File: src/rtl/ssd_pkg.sv
// ============================================================================
// Module : ssd_pkg
// Brief  : Shared types and constants for the seven-segment scan controller.
// Rev    : 1.0  initial release
// ============================================================================
`default_nettype none

package ssd_pkg;

    typedef enum logic {
        ST_SHOW = 1'b0,
        ST_GAP  = 1'b1
    } scan_state_t;

    localparam logic [6:0] C_SEG_BLANK = 7'b1111111;
    localparam logic [3:0] C_AN_OFF    = 4'b1111;

    // Active-low {g,f,e,d,c,b,a}; entry N sits at bits [7N+6:7N].
    localparam logic [15:0][6:0] C_HEX_SEG = {
        7'b0001110,  // F
        7'b0000110,  // E
        7'b0100001,  // d
        7'b1000110,  // C
        7'b0000011,  // b
        7'b0001000,  // A
        7'b0010000,  // 9
        7'b0000000,  // 8
        7'b1111000,  // 7
        7'b0000010,  // 6
        7'b0010010,  // 5
        7'b0011001,  // 4
        7'b0110000,  // 3
        7'b0100100,  // 2
        7'b1111001,  // 1
        7'b1000000   // 0
    };

endpackage

`default_nettype wire

File: src/rtl/ssd_step_debounce.sv
// ============================================================================
// Module : ssd_step_debounce
// Brief  : Synchronises and debounces the step button; emits one pulse per press.
// Rev    : 1.0  initial release
// ============================================================================
`default_nettype none

module ssd_step_debounce #(
    parameter int DEBOUNCE_CYCLES = 1000000
) (
    input  logic clk,
    input  logic reset,
    input  logic btn_in,
    output logic pulse_out
);

    localparam int CNT_W = $clog2(DEBOUNCE_CYCLES + 1);
    localparam logic [CNT_W-1:0] C_CNT_LAST = CNT_W'(DEBOUNCE_CYCLES - 1);

    logic [1:0]       r_sync;
    logic             r_level;
    logic             r_level_d;
    logic [CNT_W-1:0] r_cnt;
    logic             r_pulse;

    always_ff @(posedge clk) begin
        if (reset) begin
            r_sync    <= 2'b00;
            r_level   <= 1'b0;
            r_level_d <= 1'b0;
            r_cnt     <= '0;
            r_pulse   <= 1'b0;
        end else begin
            r_sync    <= {r_sync[0], btn_in};
            r_level_d <= r_level;
            r_pulse   <= r_level & ~r_level_d;
            // Level flips only after a full run of disagreeing samples.
            if (r_sync[1] != r_level) begin
                if (r_cnt == C_CNT_LAST) begin
                    r_level <= r_sync[1];
                    r_cnt   <= '0;
                end else begin
                    r_cnt   <= r_cnt + 1'b1;
                end
            end else begin
                r_cnt <= '0;
            end
        end
    end

    assign pulse_out = r_pulse;

endmodule

`default_nettype wire

File: src/rtl/ssd_scan_controller.sv
// ============================================================================
// Module : ssd_scan_controller
// Brief  : 4-digit multiplexed hex display of PC/register plus step debouncer.
//          Optional SSD_LEADING_ZERO_BLANK_EN blanks leading zero digits.
// Rev    : 1.0  initial release
// ============================================================================
`default_nettype none

module ssd_scan_controller
    import ssd_pkg::*;
#(
    parameter int SCAN_DIV        = 100000,
    parameter int GAP_CYCLES      = 1000,
    parameter int DEBOUNCE_CYCLES = 1000000
) (
    input  logic        clk,
    input  logic        reset,
    input  logic [31:0] pc_value,
    input  logic [31:0] reg_value,
    input  logic        sel_pc,
    input  logic        show_upper,
    input  logic        step_btn,
    output logic        step_pulse,
    output logic [6:0]  seg,
    output logic [3:0]  an
);

    localparam int MAX_CYC = (SCAN_DIV > GAP_CYCLES) ? SCAN_DIV : GAP_CYCLES;
    localparam int CNT_W   = $clog2(MAX_CYC + 1);
    localparam logic [CNT_W-1:0] C_SHOW_LAST = CNT_W'(SCAN_DIV - 1);
    localparam logic [CNT_W-1:0] C_GAP_LAST  = CNT_W'(GAP_CYCLES - 1);

    scan_state_t      r_state, w_state_nx;
    logic [1:0]       r_d, w_d_nx;
    logic [CNT_W-1:0] r_cnt, w_cnt_nx;
    logic [15:0]      r_frame;
    logic             w_load;
    logic [6:0]       r_seg, w_seg_nx;
    logic [3:0]       r_an, w_an_nx;
    logic [31:0]      w_src;
    logic [15:0]      w_half;
    logic [3:0]       w_nib;
    logic             w_blank;

    assign w_src  = sel_pc ? pc_value : reg_value;
    assign w_half = show_upper ? w_src[31:16] : w_src[15:0];
    assign w_nib  = 4'(r_frame >> {r_d, 2'b00});

`ifdef SSD_LEADING_ZERO_BLANK_EN
    logic [1:0] w_msn;
    always_comb begin
        w_msn = 2'd0;
        if (r_frame[7:4]   != 4'h0) w_msn = 2'd1;
        if (r_frame[11:8]  != 4'h0) w_msn = 2'd2;
        if (r_frame[15:12] != 4'h0) w_msn = 2'd3;
    end
    assign w_blank = (r_d > w_msn);
`else
    assign w_blank = 1'b0;
`endif

    always_ff @(posedge clk) begin
        if (reset) begin
            r_state <= ST_SHOW;
            r_d     <= 2'd0;
            r_cnt   <= '0;
            r_frame <= 16'h0000;
            r_seg   <= C_SEG_BLANK;
            r_an    <= C_AN_OFF;
        end else begin
            r_state <= w_state_nx;
            r_d     <= w_d_nx;
            r_cnt   <= w_cnt_nx;
            r_seg   <= w_seg_nx;
            r_an    <= w_an_nx;
            if (w_load) begin
                r_frame <= w_half;
            end
        end
    end

    always_comb begin
        w_state_nx = r_state;
        w_d_nx     = r_d;
        w_cnt_nx   = r_cnt + 1'b1;
        w_load     = 1'b0;
        w_seg_nx   = C_SEG_BLANK;
        w_an_nx    = C_AN_OFF;
        case (r_state)
            ST_SHOW: begin
                w_an_nx  = ~(4'b0001 << r_d);
                w_seg_nx = w_blank ? C_SEG_BLANK : C_HEX_SEG[w_nib];
                if (r_cnt == C_SHOW_LAST) begin
                    w_state_nx = ST_GAP;
                    w_cnt_nx   = '0;
                end
            end
            ST_GAP: begin
                if (r_cnt == C_GAP_LAST) begin
                    w_state_nx = ST_SHOW;
                    w_cnt_nx   = '0;
                    w_d_nx     = r_d + 2'd1;
                    // A new frame is latched only at the wrap back to digit 0.
                    w_load     = (r_d == 2'd3);
                end
            end
            default: begin
                w_state_nx = ST_SHOW;
                w_cnt_nx   = '0;
            end
        endcase
    end

    assign seg = r_seg;
    assign an  = r_an;

    ssd_step_debounce #(
        .DEBOUNCE_CYCLES (DEBOUNCE_CYCLES)
    ) u_step (
        .clk       (clk),
        .reset     (reset),
        .btn_in    (step_btn),
        .pulse_out (step_pulse)
    );

endmodule

`default_nettype wire

File: config.mk
export PLATFORM = ihp-sg13g2
export DESIGN_NAME = ssd_scan_controller
export DESIGN_NICKNAME = d
export VERILOG_FILES = /design/src/rtl/ssd_pkg.sv /design/src/rtl/ssd_step_debounce.sv /design/src/rtl/ssd_scan_controller.sv
export SDC_FILE = /design/constraint.sdc
export NUM_CORES = 1
export LEC_CHECK = 0
export ABC_AREA = 1
export BUFFER_PORTS_ARGS = -buffer_cell sg13g2_buf_2
export CAP_MARGIN = 20
export CORE_ASPECT_RATIO = 1.25
export CORE_MARGIN = 20
export CORE_UTILIZATION = 30
export CTS_CLUSTER_SIZE = 8
export DETAILED_ROUTE_END_ITERATION = 16
export GPL_TIMING_DRIVEN = 0
export SETUP_SLACK_MARGIN = 0.2
export SYNTH_ARGS = -nofsm -noshare
export SYNTH_HDL_FRONTEND = slang
export SYNTH_HIERARCHICAL = 1
export SYNTH_SLANG_ARGS = --single-unit
File: constraint.sdc
create_clock -name clk -period 3.24 [get_ports clk]
set_input_delay 0.486 -clock clk [delete_from_list [all_inputs] [get_ports clk]]
set_output_delay 0.486 -clock clk [all_outputs]
set_load 0.01 [all_outputs]
==> results of run 1 <==
## layout make-up
cell class              instances  area [um2]
inverters                      70         381
clock buffers                  17         749
multi-input cells             305        2880
plain buffers                  17         127
flip-flops and latches         72        3530
tie cells                      72         523
clock inverters                 8        43.5
fillers                      1436       13500
repair buffers                 94         824
## layer usage
metal,vias to the layer above,track usage (%),wire (um)
Metal4,0,0.242,470
Metal1,1898,-,-
Metal5,-,0,0
Metal2,1507,13.4,7550
Metal3,71,7.94,5880
## through the flow
step	power [mW]	area [um2]
after floorplan	1.27	7440
after global placement	1.31	8140
after detailed placement	1.31	8250
after CTS	2.37	9050
after global routing	2.43	9050
final	2.35	9050
## report_power, final
group,internal (mW),total [mW],switching [mW]
Clock,0.745,1.05,0.302
Combinational,0.0492,0.102,0.0524
Sequential,1.20,1.20,0.00237
## registers in the layout (all words and copies together), names as in the netlist
register          cells
u_step/r_level        1
an                    4
seg                   7
u_step/r_level_d      1
r_state               1
r_d                   2
r_frame              16
r_cnt                17
u_step/pulse_out      1
u_step/r_cnt         20
u_step/r_sync         2
## final timing paths
| check | depth (start not counted) | from | to | slack, ps |
|---|---|---|---|---|
| worst max-delay path | 11 | u_step/r_cnt[0] | u_step/r_cnt[19] | 1410 |
| worst min-delay path | 1 | u_step/r_level_d | u_step/pulse_out | 230 |
| worst max register to register | 11 | u_step/r_cnt[0] | u_step/r_cnt[19] | 1410 |
| worst min register to register | 1 | u_step/r_level_d | u_step/pulse_out | 230 |
## layout by cell type, fill, tap and decap left out, types with 2 or more instances in the layout
cell type and instances:
nor3_2 7, nand2_2 5, nand2b_1 19, buf_2 80, nor2b_1 4, nor4_1 4
nand4_1 6, nand3_1 13, inv_1 78, buf_1 31, xnor2_1 3, tiehi 72
o21ai_1 28, nor3_1 34, nand2_1 40, a22oi_1 19, mux2_1 16, buf_16 16
dfrbpq_1 72, nor2_1 60, and2_1 2, a21oi_1 40
## worst reg2reg max path: stages, from the launching register on
cell and delay (ps):
dfrbpq_1 200, nand2_2 80, nor3_2 120, nand4_1 220, nor3_2 160, nand3_1 170
nor3_2 150, nand3_1 180, nor3_2 190, nand2_2 90, nand2b_2 40, nor2b_1 90
## synthesized netlist by cell type
cell,number
a21oi_1,40
a22oi_1,19
and2_1,2
and3_1,1
buf_1,15
buf_2,2
dfrbpq_1,72
inv_1,70
mux2_1,16
nand2_1,40
nand2_2,5
nand2b_1,19
nand2b_2,1
nand3_1,13
nand4_1,6
nor2_1,60
nor2_2,1
nor2b_1,4
nor2b_2,1
nor3_1,34
nor3_2,7
nor4_1,4
o21ai_1,28
or4_1,1
tiehi,2
xnor2_1,3
## logic make-up (layout without fill, tap and decap cells)
kind of cell,count (synthesis),after routing,share of synthesized area (%)
mux,16,16,4.19
flops,72,72,50.9
xor+xnor,3,3,0.629
buf+inv,87,206,7.33
compound gates,87,87,11.9
simple gates,199,199,24.9
other cells,2,72,0.210
==> impl_metrics.json, run 1 <==
{
  "insertion_delay_ps": 300,
  "syn_area_per_cell_um2": 14.9,
  "ant_nets": 0,
  "die_h_um": 210,
  "synth.distinct_cells": 26,
  "utilization_pct": 40.2,
  "drv_fanout": 1,
  "fin_cells": 655,
  "min_period_ps": 1830,
  "path_clk_slew_ps": 30,
  "cts_setup_buffers": 0,
  "numPortBuffers": 78,
  "relSlewSlack_pct": 88.1,
  "vias_per_cell": 5.31,
  "worst_pin_slew_ps": 298,
  "dr.pass1.iters": 4,
  "maxSlewViolCount": 0,
  "ios": 81,
  "rsz0062_at_grt": "false",
  "clock_tree.buffer_depth": 2,
  "finClkSkew_ps": 8.61,
  "htreeDepth": 4,
  "dp_cells": 629,
  "rows": 44,
  "p_leak_nw": 883,
  "layout-drive-gt1-share_pct": 17.1,
  "core_mm2": 0.0225,
  "start_kind": "flip-flop",
  "grt_first_pass_wirelength_um": 22000,
  "whs_ps": 235,
  "slowest_delay_ps": 220,
  "yosys.area.top_type_share_pct": 50.9,
  "crit_type": "flip-flop to flip-flop",
  "cts_resized": 0,
  "cts_sinks": 72,
  "path_cells": "nand2_2 > nor3_2 > nand4_1 > nor3_2 > nand3_1 > nor3_2 > nand3_1 > nor3_2 > nand2_2 > nand2b_2 > nor2b_1",
  "dp_hpwl_um": 11200,
  "pre_cts_slack_ps": 1390,
  "die_width_um": 176,
  "status": "finished with violations",
  "route.vias.total": 3476,
  "setup_viol": 0,
  "final-hold-violation-count": 0,
  "crit_path_max_fanout": 5,
  "cts_tree": "done",
  "totalWireLength_um": 13900,
  "cp_num_buf_inv": 0,
  "critPathTopFamily": "simple AND/OR/NAND/NOR gates",
  "power_density_mw_per_mm2": 260,
  "grt-ovfl-total": 0,
  "drtIter0Drc": 137,
  "syn_inst": 466,
  "synthTopCellsByArea": "dfrbpq_1 51%, nor2_1 6.3%, inv_1 5.5%",
  "synth_area_mm2": 0.00693,
  "cts_made_buffers": 17,
  "failed_checks": "max-fanout violations",
  "ctsHoldBuffers": 0,
  "drc": 0,
  "wl_per_cell_um": 21.2,
  "place.gp.congestion": 0.605,
  "cp-end-kind": "flip-flop",
  "cts-root-buf": "buf_8",
  "finalCritPeriodShare_pct": 56.5,
  "fin_nets": 718,
  "cp_slowest_cell": "nand4_1",
  "grt_max_degree": 17,
  "arrival_ps": 2000,
  "crit_top_cell": "nor3_2",
  "crit_required_ps": 3410,
  "die_area_mm2": 0.0369,
  "ys_warn_count": 4,
  "taps": 0,
  "grt_usage_pct": 5.25,
  "peakVddDrop_mv": 4.23,
  "antenna_found_initial": 0,
  "antenna_cells": 0,
  "hold_path.class": "flip-flop to flip-flop",
  "grt_pass1_vias": 3542,
  "cap_violations": 0,
  "start_util_pct": 30.8,
  "max_freq_mhz": 546,
  "ys_seq_area_share_pct": 50.9,
  "setup_ws_ps": 1410,
  "yosysTopAreaCell": "dfrbpq_1",
  "synth-seq-cells": 72,
  "fin_setup_tns_ps": 0,
  "area_growth_pct": 30.7
}
(Power assumes the default switching activity.)
==> inputs of run 2 (changes only) <==
--- a/config.mk
+++ b/config.mk
@@ -5,7 +5,7 @@
 export SDC_FILE = /design/constraint.sdc
 export NUM_CORES = 1
 export LEC_CHECK = 0
-export ABC_AREA = 1
+export ABC_AREA = 0
 export BUFFER_PORTS_ARGS = -buffer_cell sg13g2_buf_2
 export CAP_MARGIN = 20
 export CORE_ASPECT_RATIO = 1.25
==> constraint.sdc (replaced) <==
create_clock -name clk -period 1.7 [get_ports clk]
set_input_delay 0.255 -clock clk [delete_from_list [all_inputs] [get_ports clk]]
set_output_delay 0.255 -clock clk [all_outputs]
set_load 0.01 [all_outputs]
==> run 2 against run 1 <==
Effect of this change: the flow still finishes with violations (max-fanout violations); critical path depth down 2; synthesized area up 3.7%; combinational power rose by 70%; critical path type unchanged; largest cell class unchanged; largest power group unchanged; highest routed layer unchanged.
==> impl_metrics.json, run 2 <==
{
  "yosysTopAreaCell": "dfrbpq_1",
  "path_cells": "buf_2 > buf_4 > mux4_1 > buf_2 > buf_1 > nor2_2 > xnor2_1 > a221oi_1 > inv_1",
  "peakVddDrop_mv": 20.3,
  "slowest_delay_ps": 250,
  "yosys.area.top_type_share_pct": 49.1,
  "antenna_cells": 0,
  "grt_max_degree": 17,
  "path_clk_slew_ps": 30,
  "wl_per_cell_um": 22.9,
  "route.vias.total": 3240,
  "fin_setup_tns_ps": 0,
  "yosysMostFrequentCell": "dfrbpq_1",
  "multi_input_area_mm2": 0.00337,
  "grt_usage_pct": 5.00,
  "layout-drive-gt1-share_pct": 19.6,
  "die_width_um": 178,
  "max_freq_mhz": 709,
  "crit_top_cell": "buf_2",
  "dp_hpwl_um": 10600,
  "final_common_cell": "buf_2",
  "grt_pass1_vias": 3405,
  "cts_made_buffers": 17,
  "vias_per_cell": 5.57,
  "failed_checks": "max-fanout violations",
  "htreeDepth": 4,
  "rows": 45,
  "layout.area.seq_mm2": 0.00353,
  "maxSlewViolCount": 0,
  "fin_nets": 645,
  "totalWireLength_um": 13300,
  "die_h_um": 213,
  "taps": 0,
  "drv_fanout": 1,
  "cts_sinks": 72,
  "yosys-top-cells-count": "72 x dfrbpq_1, 47 x nand2_1, 27 x nor2_1, 21 x a21oi_1, 20 x mux4_1",
  "die_area_mm2": 0.0380,
  "n_fill_cell": 1461,
  "p_leak_nw": 932,
  "status": "finished with violations",
  "crit_required_ps": 1870,
  "grt-ovfl-total": 0,
  "synth.distinct_cells": 32,
  "numPortBuffers": 78,
  "ys_seq_area_share_pct": 49.1,
  "min_period_ps": 1410,
  "cap_violations": 0,
  "synth_area_mm2": 0.00718,
  "relSlewSlack_pct": 85.5,
  "largest_reg_flops": 20,
  "area_growth_pct": 30.5,
  "final-hold-violation-count": 0,
  "hold_path.class": "primary input to flip-flop",
  "synth_ff_type": "dfrbpq_1",
  "start_kind": "flip-flop",
  "dr.pass1.iters": 4,
  "grt_first_pass_wirelength_um": 21200,
  "cp_slowest_cell": "mux4_1",
  "layout_top_registers": "u_step/r_cnt: 20 flops, r_cnt: 17 flops, r_frame: 16 flops",
  "start_util_pct": 30.5,
  "drtIter0Drc": 156,
  "setup_viol": 0,
  "synthTopCellsByArea": "dfrbpq_1 49%, mux4_1 11%, nand2_1 4.7%",
  "finalCritPeriodShare_pct": 82.9,
  "cp-end-kind": "flip-flop",
  "crit_type": "flip-flop to flip-flop",
  "place.gp.congestion": 0.603,
  "cts-root-buf": "buf_8",
  "ant_nets": 0,
  "cts_tree": "done",
  "ios": 81,
  "arrival_ps": 1580,
  "ys_warn_count": 4,
  "finClkSkew_ps": 3.27,
  "crit_path_max_fanout": 8,
  "utilization_pct": 39.9,
  "core_mm2": 0.0235,
  "insertion_delay_ps": 290,
  "power_density_mw_per_mm2": 477,
  "clock_tree.buffer_depth": 2,
  "syn_inst": 387,
  "synth-seq-cells": 72,
  "final_cell_mix": "87 x buf_2, 72 x dfrbpq_1, 72 x tiehi, 47 x nand2_1, 33 x buf_1",
  "worst_pin_slew_ps": 364,
  "syn_area_per_cell_um2": 18.6,
  "top_register": "u_step/r_cnt",
  "rsz0062_at_grt": "false",
  "drc": 0,
  "antenna_found_initial": 0
}
run 2: changes by cell type in the layout (fill, tap and decap cells not counted), moves of 15 or more:
| cell | before | now |
|---|---|---|
| inv_1 | 78 | 21 |
| xor2_1 | 0 | 19 |
| a21oi_1 | 40 | 21 |
| a22oi_1 | 19 | 0 |
| nor3_1 | 34 | 15 |
| nor2_1 | 60 | 26 |
| mux2_1 | 16 | 1 |
| o21ai_1 | 28 | 11 |
| mux4_1 | 0 | 20 |
run 2: final cells by class:
class	count	share of cell area, %
buffer	23	2.28
clock buffer	17	8.00
clock inverter	8	0.465
inverter	13	0.755
multi-input combinational	277	35.9
sequential	72	37.6
tie	72	5.58
timing repair buffer	100	9.35
run 2: logic make-up (layout without fill, tap and decap cells):
group	count (synthesis)	count (layout)	share of synthesized area, %
muxes	21	21	10.9
AOI/OAI and AO/OA	44	44	6.42
other	2	72	0.202
DFF	72	72	49.1
and+or+nand+nor	180	180	23.0
xor gates and xnor gates	32	32	6.47
buffers and inverters	36	161	3.97
run 2: timing repair:
item | 4_1_cts | 5_1_grt
endpoints found under the setup margin | 11 | 18
setup buffers | 0 | 3
gates cloned | 0 | 0
hold endpoints to repair | 0 | 0
hold buffers | 0 | 0
pin swaps | 0 | 2
resized for setup | 2 | 3
run 2: where the power goes:
part / internal (mW) / total [mW] / switching [mW]
combinational: 0.0990 / 0.173 / 0.0735
clock: 1.42 / 1.99 / 0.574
sequential: 2.29 / 2.30 / 0.00637
run 2: per-layer routing:
layer	GRT usage [%]	vias to the layer above	wire length [um]	share of wire [%]
Metal1	-	1772	-	-
Metal2	12.6	1400	7150	54
Metal3	7.91	68	5850	44
Metal4	0	0	303	2.3
Metal5	0	-	0	0
run 2: final timing paths:
path	from	cells past startpoint	slack [ps]	to
min	step_btn	2	120	u_step/r_sync[0]
max reg2reg	r_d[0]	9	290	seg[1]
min reg2reg	u_step/r_level_d	1	230	u_step/pulse_out
max	r_d[0]	9	290	seg[1]
run 2: worst max-delay path, delay by kind of cell (launching register included):
| family | cells | cell delay (ps) |
|---|---|---|
| compound gates | 1 | 160 |
| xor+xnor | 1 | 90 |
| buf+inv | 5 | 500 |
| flops | 1 | 170 |
| mux | 1 | 250 |
| simple gates | 1 | 130 |
run 2: stage by stage:
step	power (mW)	std cells	hold slack [ps]	setup WS, ps	area (um2)
3_5_place_dp	2.49	554	224	56.5	8540
6_report	4.47	582	117	290	9370
2_1_floorplan	2.41	457	214	543	7690
5_1_grt	4.59	582	95.8	201	9370
4_1_cts	4.51	579	101	234	9340
3_3_place_gp	2.48	535	219	402	8400
==> inputs of run 3 (changes only) <==
==> constraint.sdc (replaced) <==
create_clock -name clk -period 1.41 [get_ports clk]
set_input_delay 0.2115 -clock clk [delete_from_list [all_inputs] [get_ports clk]]
set_output_delay 0.2115 -clock clk [all_outputs]
set_load 0.01 [all_outputs]
==> run 3 against run 2 <==
Effect of this change: the flow still finishes with violations (max-fanout violations); count of clock-buffer cells in the layout unchanged; non-clock buffer count up 37; worst hold slack worse by 44 ps; routed wire length up 8.0%; global-route usage up 0.14 points; combinational power up 24%; first-iteration DRC count down 15%; power up 21%; clock power up 21%; design area up 8.0%; worst setup slack worse by 160 ps.
==> impl_metrics.json, run 3 (synthesis results as in run 2) <==
{
  "status": "finished with violations",
  "failed_checks": "max-fanout violations",
  "max_freq_mhz": 783,
  "crit_required_ps": 1580,
  "finClkSkew_ps": 3.06,
  "relSlewSlack_pct": 85.5,
  "totalWireLength_um": 14400,
  "top_register": "u_step/r_cnt",
  "start_util_pct": 30.5,
  "cp_slowest_cell": "mux4_1",
  "drtIter0Drc": 132,
  "die_width_um": 178,
  "antenna_cells": 0,
  "grt-ovfl-total": 0,
  "largest_reg_flops": 20,
  "crit_type": "flip-flop to flip-flop",
  "metal3WireLength_um": 5980,
  "insertion_delay_ps": 290,
  "r2r_slack_ps": 130,
  "ctsHoldBuffers": 0,
  "peakVddDrop_mv": 12.9,
  "vias_per_cell": 5.53,
  "drv_fanout": 1,
  "slowest_delay_ps": 230,
  "min_period_ps": 1280,
  "numPortBuffers": 78,
  "route.vias.total": 3422,
  "r2r_end": "seg[1]",
  "htreeDepth": 4,
  "cts_tree": "done",
  "finalCritPeriodShare_pct": 90.6,
  "cts_sinks": 72,
  "dr.pass1.iters": 5,
  "wl_per_cell_um": 23.2,
  "crit_end": "seg[1]",
  "die_h_um": 213,
  "area_growth_pct": 40.9,
  "crit_path_max_fanout": 6,
  "path_cells": "buf_2 > buf_8 > mux4_1 > buf_2 > buf_8 > nor2_2 > xnor2_1 > a221oi_1 > inv_1",
  "layout_top_registers": "u_step/r_cnt: 20 flops, r_cnt: 17 flops, r_frame: 16 flops",
  "grt_first_pass_wirelength_um": 21900,
  "p_leak_nw": 904,
  "rows": 45,
  "cap_violations": 0,
  "design_area_mm2": 0.0101,
  "power_density_mw_per_mm2": 534,
  "critPathTopFamily": "buffers and inverters",
  "start_kind": "flip-flop",
  "cts_made_buffers": 17,
  "dpl_cell_area_mm2": 0.00854,
  "cp.depth": 9,
  "grt_usage_pct": 5.14,
  "path_clk_slew_ps": 30,
  "maxSlewViolCount": 0,
  "clock_tree.buffer_depth": 2,
  "dp_hpwl_um": 10600,
  "die_area_mm2": 0.0380,
  "r2r-start": "r_d[0]",
  "place.gp.congestion": 0.603,
  "final_cell_mix": "94 x buf_2, 72 x tiehi, 63 x dfrbpq_1, 49 x buf_1, 31 x nand2_1",
  "utilization_pct": 43.0,
  "core_mm2": 0.0235,
  "grt_max_degree": 17,
  "setup_ws_ps": 133,
  "cp_num_buf_inv": 5,
  "arrival_ps": 1450,
  "ant_nets": 0,
  "grt_pass1_vias": 3498,
  "layout-drive-gt1-share_pct": 30.0,
  "setup_viol": 0,
  "worst_pin_slew_ps": 364,
  "worstSetupStartpoint": "r_d[0]",
  "wl_metal2_um": 8130,
  "wl_metal4_um": 249,
  "taps": 0,
  "drc": 0,
  "antenna_found_initial": 0,
  "r2r_cells": 9,
  "rsz0062_at_grt": "true",
  "ios": 81,
  "final-hold-violation-count": 0,
  "fin_nets": 682,
  "hold_path.class": "primary input to flip-flop",
  "pre_cts_slack_ps": -233,
  "final_common_cell": "buf_2",
  "cp-end-kind": "flip-flop",
  "cts-root-buf": "buf_8"
}
==> run 3: cell count changes in the layout (fill, tap and decap cells not counted), moves of 11 or more <==
cell	before	now
buf_1	33	49
nand2_1	47	31
nand2_2	0	16
a21oi_1	21	10
a21oi_2	0	11
==> run 3: where the power goes <==
group | switching [mW] | internal [mW] | total [mW]
Sequential | 0.00779 | 2.77 | 2.78
Clock | 0.698 | 1.71 | 2.41
Combinational | 0.0944 | 0.120 | 0.214
==> run 3: how the worst min path moves through the flow <==
stage	startpoint	endpoint	slack, ps	depth (start not counted)
floorplan	u_step/r_level_d	u_step/pulse_out	210	1
global placement	u_step/r_level_d	u_step/pulse_out	220	1
detailed placement	u_step/r_level_d	u_step/pulse_out	220	1
CTS	step_btn	u_step/r_sync[0]	60	2
global route	step_btn	u_step/r_sync[0]	50	2
finish	step_btn	u_step/r_sync[0]	70	2
==> run 3: cell type report <==
cell class                 count  area [um2]
fill                        1404       13400
multi-input combinational    277        3570
sequential                    72        3540
timing repair buffer         137        1330
clock buffer                  17         749
tie                           72         523
buffer                        23         285
inverter                      13        72.6
clock inverter                 8        43.5
==> run 3: timing repair <==
item,4_1_cts,5_1_grt
pin swaps,10,35
setup endpoints to repair,49,46
setup buffers,17,23
endpoints found under the hold margin,0,0
resized for setup,28,65
==> run 3: metal layers <==
layer | global-route usage (%) | up-vias | part of all wire, %
Metal1 | - | 1851 | -
Metal2 | 13.0 | 1499 | 57
Metal3 | 8.07 | 68 | 42
Metal4 | 0 | 4 | 1.7
Metal5 | 0 | - | 0.084
==> run 3: through the flow <==
stage | TNS (ps) | hold slack, ps | instances | total power [mW]
global placement | 0 | 219 | 535 | 2.99
finish | 0 | 73.7 | 619 | 5.40
CTS | 0 | 57.1 | 596 | 5.44
global route | 0 | 52.3 | 619 | 5.55
detailed placement | -1490 | 224 | 554 | 3.00
floorplan | 0 | 214 | 457 | 2.91
